==> src/rtl/ex_mem_stage.sv <==
// EX/MEM pipeline stage: registers the ALU result, runs the data-memory req/ack
// handshake for loads/stores and emits one registered write-back beat per instruction.
module ex_mem_stage #(
  parameter int WIDTH         = 32,
  parameter int REGADDR_WIDTH = 5
) (
  input  logic                     clk_i,
  input  logic                     rst_n,
  input  logic                     ex_valid_i,
  input  logic [WIDTH-1:0]         alu_result_i,
  input  logic [WIDTH-1:0]         store_data_i,
  input  logic [REGADDR_WIDTH-1:0] rd_addr_i,
  input  logic                     mem_read_i,
  input  logic                     mem_write_i,
  input  logic                     reg_write_i,
  input  logic                     flush_i,
  output logic                     stall_o,
  output logic                     dmem_req_o,
  output logic                     dmem_we_o,
  output logic [WIDTH-1:0]         dmem_addr_o,
  output logic [WIDTH-1:0]         dmem_wdata_o,
  input  logic                     dmem_ack_i,
  input  logic [WIDTH-1:0]         dmem_rdata_i,
  output logic                     wb_valid_o,
  output logic                     wb_reg_write_o,
  output logic [REGADDR_WIDTH-1:0] wb_rd_addr_o,
  output logic [WIDTH-1:0]         wb_data_o,
  output logic                     misalign_o
);

  typedef enum logic [1:0] {EMPTY, ALU_OP, MEM_WAIT} state_t;

  state_t                     r_state;
  state_t                     w_state_next;
  logic [WIDTH-1:0]           r_addr;
  logic [WIDTH-1:0]           r_wdata;
  logic [REGADDR_WIDTH-1:0]   r_rd;
  logic                       r_mem_write;
  logic                       r_reg_write;
  logic                       r_misalign;
  logic                       w_capture;
  logic                       w_mem_op;
  logic                       w_aligned;
  logic                       w_ack;

  assign w_mem_op  = mem_read_i || mem_write_i;
  assign w_aligned = (alu_result_i[1:0] == 2'b00);
  assign w_capture = ex_valid_i && !flush_i && !stall_o;
  assign w_ack     = (r_state == MEM_WAIT) && dmem_ack_i;

  always_ff @(posedge clk_i or negedge rst_n) begin
    if (!rst_n) begin
      r_state <= EMPTY;
    end else begin
      r_state <= w_state_next;
    end
  end

  always_comb begin
    w_state_next = EMPTY;
    stall_o      = 1'b0;
    dmem_req_o   = 1'b0;
    dmem_we_o    = 1'b0;
    if (r_state == MEM_WAIT) begin
      stall_o    = !dmem_ack_i;
      dmem_req_o = 1'b1;
      dmem_we_o  = r_mem_write;
    end
    // A stalled access keeps the stage busy; otherwise the slot refills or empties.
    if (w_capture) begin
      w_state_next = (w_mem_op && w_aligned) ? MEM_WAIT : ALU_OP;
    end else if (stall_o) begin
      w_state_next = MEM_WAIT;
    end
  end

  assign dmem_addr_o  = {r_addr[WIDTH-1:2], 2'b00};
  assign dmem_wdata_o = r_wdata;

  always_ff @(posedge clk_i or negedge rst_n) begin
    if (!rst_n) begin
      r_addr      <= '0;
      r_wdata     <= '0;
      r_rd        <= '0;
      r_mem_write <= 1'b0;
      r_reg_write <= 1'b0;
      r_misalign  <= 1'b0;
    end else if (w_capture) begin
      r_addr      <= alu_result_i;
      r_wdata     <= store_data_i;
      r_rd        <= rd_addr_i;
      r_mem_write <= mem_write_i;
      r_reg_write <= reg_write_i;
      r_misalign  <= w_mem_op && !w_aligned;
    end
  end

  // wb_* payload holds its last value between beats; only the strobes clear.
  always_ff @(posedge clk_i or negedge rst_n) begin
    if (!rst_n) begin
      wb_valid_o     <= 1'b0;
      wb_reg_write_o <= 1'b0;
      wb_rd_addr_o   <= '0;
      wb_data_o      <= '0;
      misalign_o     <= 1'b0;
    end else if (r_state == ALU_OP) begin
      wb_valid_o     <= 1'b1;
      wb_reg_write_o <= r_reg_write && !r_misalign;
      wb_rd_addr_o   <= r_rd;
      wb_data_o      <= r_addr;
      misalign_o     <= r_misalign;
    end else if (w_ack) begin
      wb_valid_o     <= 1'b1;
      wb_reg_write_o <= !r_mem_write;
      wb_rd_addr_o   <= r_rd;
      wb_data_o      <= r_mem_write ? r_addr : dmem_rdata_i;
      misalign_o     <= 1'b0;
    end else begin
      wb_valid_o     <= 1'b0;
      misalign_o     <= 1'b0;
    end
  end

endmodule

==> config.mk <==
export PLATFORM = ihp-sg13g2
export DESIGN_NAME = ex_mem_stage
export DESIGN_NICKNAME = d
export VERILOG_FILES = /design/src/rtl/ex_mem_stage.sv
export SDC_FILE = /design/constraint.sdc
export NUM_CORES = 1
export LEC_CHECK = 0
export ABC_AREA = 1
export BUFFER_PORTS_ARGS = -buffer_cell sg13g2_buf_4
export CAP_MARGIN = 20
export CORE_UTILIZATION = 29
export CTS_CLUSTER_DIAMETER = 30
export DETAILED_ROUTE_END_ITERATION = 8
export PLACE_DENSITY = 0.59
export SLEW_MARGIN = 10
export SYNTH_ARGS = -nofsm -noshare
export SYNTH_HDL_FRONTEND = slang
export SYNTH_SLANG_ARGS = --single-unit
==> constraint.sdc <==
create_clock -name clk_i -period 1.25 [get_ports clk_i]
set_clock_uncertainty 0.15 [all_clocks]
set_input_delay 0.125 -clock clk_i [delete_from_list [all_inputs] [get_ports clk_i]]
set_output_delay 0.125 -clock clk_i [all_outputs]
set_load 0.01 [all_outputs]
==> metrics.txt, run 1 <==
antenna viol nets, final 0; clock sinks about 110; Fin Setup TNS 0 ns; tap cell count 0; Worst EP required about 0.98 ns; Yosys warning count 1; relative slew slack 0.907; unrepaired setup endpoints after global routing no; Clock Tree Root buf_8; fmax roughly 840 MHz; crit path DAT just over 0.9 ns; Post-Route Utilization 0.481; TritonCTS clock tree built; DP Wirelength about 19 mm; WP buf/inv 3; Tot GR Track Use 0.0687; mean post-synth cell area ~16 um^2; CTS clk-pin slew, worst paths 0.02 ns; delay of the slowest cell on the worst path ~0.2 ns; dpl ws approximately 0.020 ns; Power Dens Cells roughly 820 nW/um^2; I/O pin count 216; worst setup path class reg2out; fin worst setup slack between 0.05 and 0.06 ns; crit path cell chain inv_4, buf_4, nor3_2, buf_4; ant diodes 0; nets@finish about 1.1k; min Tclk post-route roughly 1.2 ns; drt pass-1 iters 4; Worst setup SP type flip-flop; Final Setup Violations 0; Cell Rows 48; fillers 1,951; FF+latch count, synth about 110; WL final approximately 25 mm; PortBufs around 210; Core ar. 33,800 um^2; Via density 4.88; total CTS buffers 49; Remaining DRCs 0; grt total ovfl 0; status finished, violations left; Max Cap Violations 0; most frequent cells in the layout 218 x buf_4, 142 x nand2_1, 127 x inv_1, 111 x dfrbpq_1, 108 x dlygate4sd3_1; via count of the first global-routing pass roughly 5.4k; RePlAce Congestion ~0.55; Post-Synthesis Cells ~630; Reg area between 5000 and 6000 um^2; Worst Max-Slew Pin Slew ~0.23 ns; CP max stage cell dfrbpq_2; Max Fanout on Critical Path 6; synthesized area between 10,000 and 15,000 um^2; Die Ht 222 um; final hold slack a little over 0.03 ns; share of layout cells above drive strength 1 0.300; Critical Path Most Common Cell buf_4; Die Wd about 220 um; Synth cell types 21; Min-Delay Path Class in2reg; Max rail drop VDD 0.0196 V; 1st-iter DRT viols between 150 and 200; failing checks fanout limit; area grow syn2layout 61.1%; Via Count roughly 5k; clock buffer depth 3; Starting Density 0.299; initial antenna violation count 0; area of the multi-input gates between 2000 and 3000 um^2; static leakage roughly 1.3 uW; sequential fraction of the synthesis area 0.553; die area ~49,000 um^2; Clock Latency Late Sink about 0.36 ns; reg2reg setup slack ~0.12 ns; final hold violation count 0; largest net degree at the start of global routing 17; routed len/inst between 20 and 25 um; max-fanout violation count 1; final max-slew violation count 0; fin crit share 0.952; commonest non-fill, non-tap cell in the layout buf_4; global-route wire length before repair 37.6 mm; Top Family by Delay on Critical Path buffers and inverters; H-Tree Depth 5; CP Capture Type output port
## path summary, 6_finish.rpt
kind                              from               end  depth (start not counted)
max                        r_mem_write         dmem_we_o                          4
min                         ex_valid_i  dmem_wdata_o[11]                          5
max reg2reg                 r_state[1]  dmem_wdata_o[28]                          8
min reg2reg                    r_rd[1]   wb_rd_addr_o[1]                          2
max in group asynchronous        rst_n   dmem_wdata_o[0]                          4
min in group asynchronous        rst_n           r_rd[2]                          2
## synthesized netlist by cell type
cell	number	area share
nand2_1	142	0.10
dfrbpq_1	114	0.55
inv_1	113	0.061
o21ai_1	79	0.071
nand3_1	65	0.058
buf_1	35	0.025
nand2b_1	34	0.031
buf_8	18	0.042
buf_16	7	0.031
nand2_2	4	0.0043
buf_2	3	0.0027
buf_4	3	0.0043
nor2_1	3	0.0022
inv_4	2	0.0022
nor2b_1	2	0.0018
nor3_1	2	0.0018
inv_8	1	0.0018
nand2b_2	1	0.0014
nor2_2	1	0.0011
nor2b_2	1	0.0013
tielo	1	0.00072
## final cells by class
type,count,share of cell area
clock inverters,14,0.00468
clock buffers,49,0.0925
flip-flops and latches,114,0.344
repair buffers,404,0.346
tie cells,2,0.000892
inverters,116,0.0403
multi-input cells,334,0.172
## repair_timing
action | CTS | global route
hold buffers | 108 | 0
hold endpoints to repair | 121 | 0
setup buffers | 0 | 1
endpoints found under the setup margin | 1 | 48
resized for setup | 3 | 15
## per-stage QoR
step | total power, uW | std cells | area (um^2)
6_report | 13300 | 1033 | 16300
5_1_grt | 13900 | 1033 | 16300
3_3_place_gp | 7810 | 861 | 12900
3_5_place_dp | 7830 | 861 | 12900
4_1_cts | 13400 | 1032 | 16200
2_1_floorplan | 6760 | 632 | 10100
## routing by layer
metal | part of all wire | track usage | wire [um]
Metal5 | 0 | 0 | 0
Metal4 | 0.012 | 0 | 310
Metal3 | 0.45 | 0.113 | 11300
Metal2 | 0.54 | 0.166 | 13500
## sequential cells by signal, summed over array words and instances (netlist names), 2 cells and up
register / cells
wb_rd_addr_o: 5
wb_data_o: 32
dmem_wdata_o: 32
r_rd: 5
r_state: 2
r_addr: 32
## cells by family (layout without fill, tap and decap cells)
| family | Yosys count | count (layout) | synth area share |
|---|---|---|---|
| simple gates | 255 | 255 | 0.205 |
| buf+inv | 182 | 583 | 0.170 |
| flops | 114 | 114 | 0.553 |
| compound gates | 79 | 79 | 0.0710 |
| other cells | 1 | 2 | 0.000719 |
## worst reg2reg max path, delay by kind of cell (launching register included)
kind / cells / stage delay, ns
AND/OR/NAND/NOR: 4 / 0.31
flip-flops: 1 / 0.19
buffers and inverters: 3 / 0.31
AO/OA/AOI/OAI: 1 / 0.04
## power by group
group          internal [uW]  switching, uW  total (uW)
Combinational           1220            833        2050
Clock                   3820           1500        5320
Sequential              5710            247        5960
No activity file was read; power rests on OpenSTA's default activity.
==> run 2: changes to the inputs <==
--- a/config.mk
+++ b/config.mk
@@ -5,13 +5,12 @@
 export SDC_FILE = /design/constraint.sdc
 export NUM_CORES = 1
 export LEC_CHECK = 0
-export ABC_AREA = 1
 export BUFFER_PORTS_ARGS = -buffer_cell sg13g2_buf_4
 export CAP_MARGIN = 20
 export CORE_UTILIZATION = 29
 export CTS_CLUSTER_DIAMETER = 30
 export DETAILED_ROUTE_END_ITERATION = 8
-export PLACE_DENSITY = 0.59
+export PLACE_DENSITY = 0.6
 export SLEW_MARGIN = 10
 export SYNTH_ARGS = -nofsm -noshare
 export SYNTH_HDL_FRONTEND = slang
==> metrics.txt, run 2 <==
main combinational cell family by area after synthesis multiplexers; FF-to-FF path depth 7; status finished, violations left; fmax roughly 780 MHz; global-route wire length before repair around 35 mm; hold path depth 1; max-fanout violation count 1; worst setup path class reg2reg; 1st-iter DRT viols approximately 150; Fin Setup TNS -0.391 ns; FF+latch count, synth roughly 110; Worst Max-Slew Pin Slew 0.243 ns; WL final between 20 and 25 mm; cell area after layout approximately 16,000 um^2; clock sinks 114; clock buffer depth 3; CP Capture Type flip-flop; failing checks fanout limit, setup timing; Clock Tree Root buf_8; Synth cell types 19; sequential fraction of the synthesis area 0.630; final hold violation count 0; total CTS buffers 49; Cell Area, Placed ~12,000 um^2; RePlAce Congestion approximately 0.59; Post-synth top flop dfrbpq_1; top cells by count, synth 140 x mux2_1, 114 x dfrbpq_1, 32 x buf_1; Top Family by Delay on Critical Path buffers and inverters; Post-Synthesis Cells 326; Die Ht roughly 210 um; Die Wd approximately 210 um; Max rail drop VDD ~0.0083 V; final max-slew violation count 0; relative slew slack 0.903; PortBufs 213; Worst setup SP type flip-flop; synthesized area 8870 um^2; WP buf/inv 4; post-synthesis mux area share 0.286; Clock Latency Late Sink between 0.3 and 0.4 ns; power consumption 14,200 uW; biggest area consumer among synthesized cells dfrbpq_1; Core ar. just under 30,000 um^2; ant diodes 0; Via Count ~3.8k; CTS clk-pin slew, worst paths 0.02 ns; H-Tree Depth 5; share of layout cells above drive strength 1 0.427; tap cell count 0; Max Cap Violations 0; TritonCTS clock tree built; Tot GR Track Use 0.0707; drt pass-1 iters 4; commonest non-fill, non-tap cell in the layout buf_4; most frequent cells in the layout 215 x buf_4, 140 x mux2_1, 112 x dfrbpq_1, 108 x dlygate4sd3_1, 54 x buf_8; Max Fanout on Critical Path 6; fin crit share 1.02; fillers about 1.4k; die area 44,100 um^2; Compound-Gate Fraction of Synth Area 0.00900; routed len/inst ~32 um; min Tclk post-route 1.28 ns; post-synth top area share 0.630; Via density between 5 and 6; I/O pin count 216; xor and xnor area share after synthesis 0; crit path DAT 1.39 ns; DP Wirelength between 15 and 20 mm; CP max stage cell dfrbpq_2; largest net degree at the start of global routing 17; largest cells by area after synthesis dfrbpq_1 63%, mux2_1 29%, buf_1 2.6%; area grow syn2layout 79.1%; unrepaired setup endpoints after global routing yes; delay of the slowest cell on the worst path about 0.19 ns; critical path depth 7; antenna viol nets, final 0; Yosys warning count 1; Cell Rows 45; grt total ovfl 0; fin worst setup slack -0.0298 ns; final hold slack between 0.1 and 0.15 ns; Starting Density 0.299; simple-gate share of the synthesized area 0.0143; Power Dens Cells 892 nW/um^2; Remaining DRCs 0; mean post-synth cell area between 20 and 30 um^2; via count of the first global-routing pass around 4.4k; Final Setup Violations 34; nets@finish between 800 and 900; initial antenna violation count 0; Worst EP required approximately 1.4 ns; top-count cell post-synth mux2_1; crit path cell chain nand2b_1, buf_1, o21ai_1, buf_4, buf_16, buf_8, mux2_1; static leakage 1.07 uW; Min-Delay Path Class reg2reg
## run 2: worst reg2reg max path, stage by stage, from the launching register on
cell	delay, ns
dfrbpq_2	0.19
nand2b_1	0.11
buf_1	0.09
o21ai_1	0.12
buf_4	0.17
buf_16	0.10
buf_8	0.09
mux2_1	0.16
## run 2: area by class of cell
class / count / area [um^2] / share of cell area
Clock buffer: 49 / 1500 / 0.0947
Clock inverter: 14 / 76.2 / 0.00480
Inverter: 2 / 12.7 / 0.000799
Multi-Input combinational cell: 162 / 2750 / 0.173
Sequential cell: 114 / 5590 / 0.352
Tie cell: 2 / 14.5 / 0.000914
Timing Repair Buffer: 386 / 5940 / 0.374
## run 2: final timing paths
path | from | end | slack, ns
worst min-delay path | r_misalign | misalign_o | 0.15
worst min register to register | r_misalign | misalign_o | 0.15
worst max register to register | r_state[0] | r_addr[29] | -0.03
worst max-delay path | r_state[0] | r_addr[29] | -0.03
max in group asynchronous | rst_n | wb_reg_write_o | 0.29
min in group asynchronous | rst_n | r_addr[26] | 0.29
## run 2: what timing repair did
item / CTS / global route
endpoints found under the setup margin: 2 / 60
pin swaps: 1 / 1
hold buffers: 108 / 0
hold endpoints to repair: 130 / 0
setup buffers: 4 / 10
gates resized for setup: 6 / 17
## run 2: layer usage
| metal | track usage | up-vias | wire (um) |
|---|---|---|---|
| Metal1 | - | 2003 | - |
| Metal2 | 0.187 | 1765 | 13400 |
| Metal3 | 0.105 | 38 | 9500 |
| Metal4 | 0 | 0 | 228 |
| Metal5 | 0 | - | 0 |
## run 2: cell families (layout without fill, tap and decap cells)
logic type | Yosys count | in the layout
AO/OA/AOI/OAI | 7 | 7
buffers and inverters | 49 | 451
flip-flops | 114 | 114
multiplexers | 140 | 140
other | 1 | 2
AND/OR/NAND/NOR | 15 | 15
## run 2: power breakdown
group	switching, uW	internal, uW	total (uW)
Clock	1490	3820	5310
Combinational	824	1760	2590
Sequential	339	5940	6280
Total	2650	11500	14200
## run 2: per-stage QoR
step / setup WS [ns] / utilization / instances
after floorplan: 0.152 / - / 327
after CTS: -0.00265 / 0.526 / 719
final: -0.0298 / 0.536 / 729
after global placement: 0.0659 / 0.412 / 544
after detailed placement: 0.0554 / 0.412 / 544
after global routing: -0.0644 / 0.536 / 729
==> run 3: changes to the inputs <==
--- a/config.mk
+++ b/config.mk
@@ -11,6 +11,7 @@
 export CTS_CLUSTER_DIAMETER = 30
 export DETAILED_ROUTE_END_ITERATION = 8
 export PLACE_DENSITY = 0.6
+export RECOVER_POWER = 50
 export SLEW_MARGIN = 10
 export SYNTH_ARGS = -nofsm -noshare
 export SYNTH_HDL_FRONTEND = slang
==> metrics.txt, run 3 (synthesis results as in run 2) <==
status finished, violations left; failing checks fanout limit, setup timing; DP Wirelength roughly 17 mm; Via Count around 3.8k; Starting Density 0.299; global-route wire length before repair 34.6 mm; area grow syn2layout 77.3%; Clock Latency Late Sink about 0.38 ns; cell area after layout between 15,000 and 20,000 um^2; PortBufs 213; Core ar. 29,600 um^2; nets@finish between 800 and 900; Metal3 wire len 9.49 mm; initial antenna violation count 0; DR WL Metal4 between 300 and 400 um; fin crit share 1.03; Clock Tree Root buf_8; max-fanout violation count 1; TritonCTS clock tree built; fmax 779 MHz; relative slew slack 0.903; Tot GR Track Use 0.0707; reg2reg setup slack -0.03 ns; Worst setup SP type flip-flop; crit path DAT 1.39 ns; Final Setup Violations 36; CP Capture Type flip-flop; Die Wd 210 um; final max-slew violation count 0; Cell Rows 45; Cell Area, Placed 12,200 um^2; routed len/inst roughly 32 um; Die Ht around 210 um; Max rail drop VDD around 0.0083 V; Power Dens Cells roughly 890 nW/um^2; FF-to-FF path depth 7; Max Cap Violations 0; total CTS buffers between 40 and 50; Remaining DRCs 0; unrepaired setup endpoints after global routing yes; Min-Delay Path Class reg2reg; fin worst setup slack -0.0337 ns; die area about 44,000 um^2; fillers between 1k and 1.5k; crit path from r_state[0]; RR Endpoint r_addr[29]; static leakage around 1.1 uW; commonest non-fill, non-tap cell in the layout buf_4; WL final 23.1 mm; area of the multi-input gates roughly 2800 um^2; largest net degree at the start of global routing 17; final hold violation count 0; Via density 5.25; drt pass-1 iters 4; power consumption ~14,000 uW; Reg area 5590 um^2; most frequent cells in the layout 188 x buf_4, 140 x mux2_1, 112 x dfrbpq_1, 108 x dlygate4sd3_1, 53 x buf_8; grt total ovfl 0; share of layout cells above drive strength 1 0.380; I/O pin count around 220; RePlAce Congestion between 0.5 and 0.6; clock buffer depth 3; capture point of the worst path r_addr[29]; clock sinks 114; Worst Max-Slew Pin Slew about 0.24 ns; Max Fanout on Critical Path 6; Worst EP required 1.36 ns; H-Tree Depth 5; via count of the first global-routing pass ~4.4k; tap cell count 0; antenna viol nets, final 0; worst setup path class reg2reg; launch point of the worst reg-to-reg path r_state[0]; Metal2 WL 13.3 mm; CTS clk-pin slew, worst paths roughly 0.020 ns; 1st-iter DRT viols about 140; ant diodes 0; min Tclk post-route between 1 and 1.5 ns
==> run 3: cell type report <==
cell class / instances / share of cell area
multi-input cells: 162 / 0.175
flip-flops and latches: 114 / 0.355
repair buffers: 386 / 0.368
clock buffers: 49 / 0.0956
clock inverters: 14 / 0.00484
tie cells: 2 / 0.000923
inverters: 2 / 0.000807
==> run 3: worst min path at each step <==
stage | end | cells after the start | slack, ns | from
final | misalign_o | 1 | 0.15 | r_misalign
after global routing | r_addr[24] | 3 | 0.12 | alu_result_i[24]
after CTS | r_state[0] | 6 | 0.08 | ex_valid_i
after detailed placement | misalign_o | 1 | 0.14 | r_misalign
after global placement | misalign_o | 1 | 0.14 | r_misalign
after floorplan | dmem_wdata_o[0] | 0 | 0.07 | rst_n
==> run 3: repair_timing <==
| action | CTS | global route |
|---|---|---|
| hold endpoints to repair | 130 | 0 |
| hold buffers | 108 | 0 |
| pin swaps | 1 | 1 |
| resized for setup | 6 | 17 |
| setup buffers | 4 | 10 |
| endpoints found under the setup margin | 2 | 60 |
==> run 3: worst max-delay path: stages, from the launching register on <==
cell and delay [ns]:
dfrbpq_2 0.19, nand2b_1 0.11, buf_1 0.09, o21ai_1 0.12, buf_4 0.17, buf_16 0.10
buf_8 0.08, mux2_1 0.16
==> run 3: stage by stage <==
stage,TNS (ns),hold WS [ns],utilization,std cells,worst slack (ns)
floorplan,0,0.0720,-,327,0.152
CTS,-0.00265,0.0839,0.526,719,-0.00265
global route,-2.15,0.115,0.531,729,-0.0644
detailed placement,0,0.141,0.412,544,0.0554
global placement,0,0.140,0.412,544,0.0659
finish,-0.496,0.149,0.531,729,-0.0337
==> run 3: routing by layer <==
metal / GRT usage / vias up / part of all wire
Metal2: 0.187 / 1784 / 0.57
Metal4: 0 / 0 / 0.016
Metal5: 0 / - / 0
Metal1: - / 2002 / -
Metal3: 0.105 / 42 / 0.41
==> run 3: where the power goes <==
group	internal, uW	switching, uW
Clock	3820	1480
Sequential	5940	325
Combinational	1660	823
Total	11400	2630
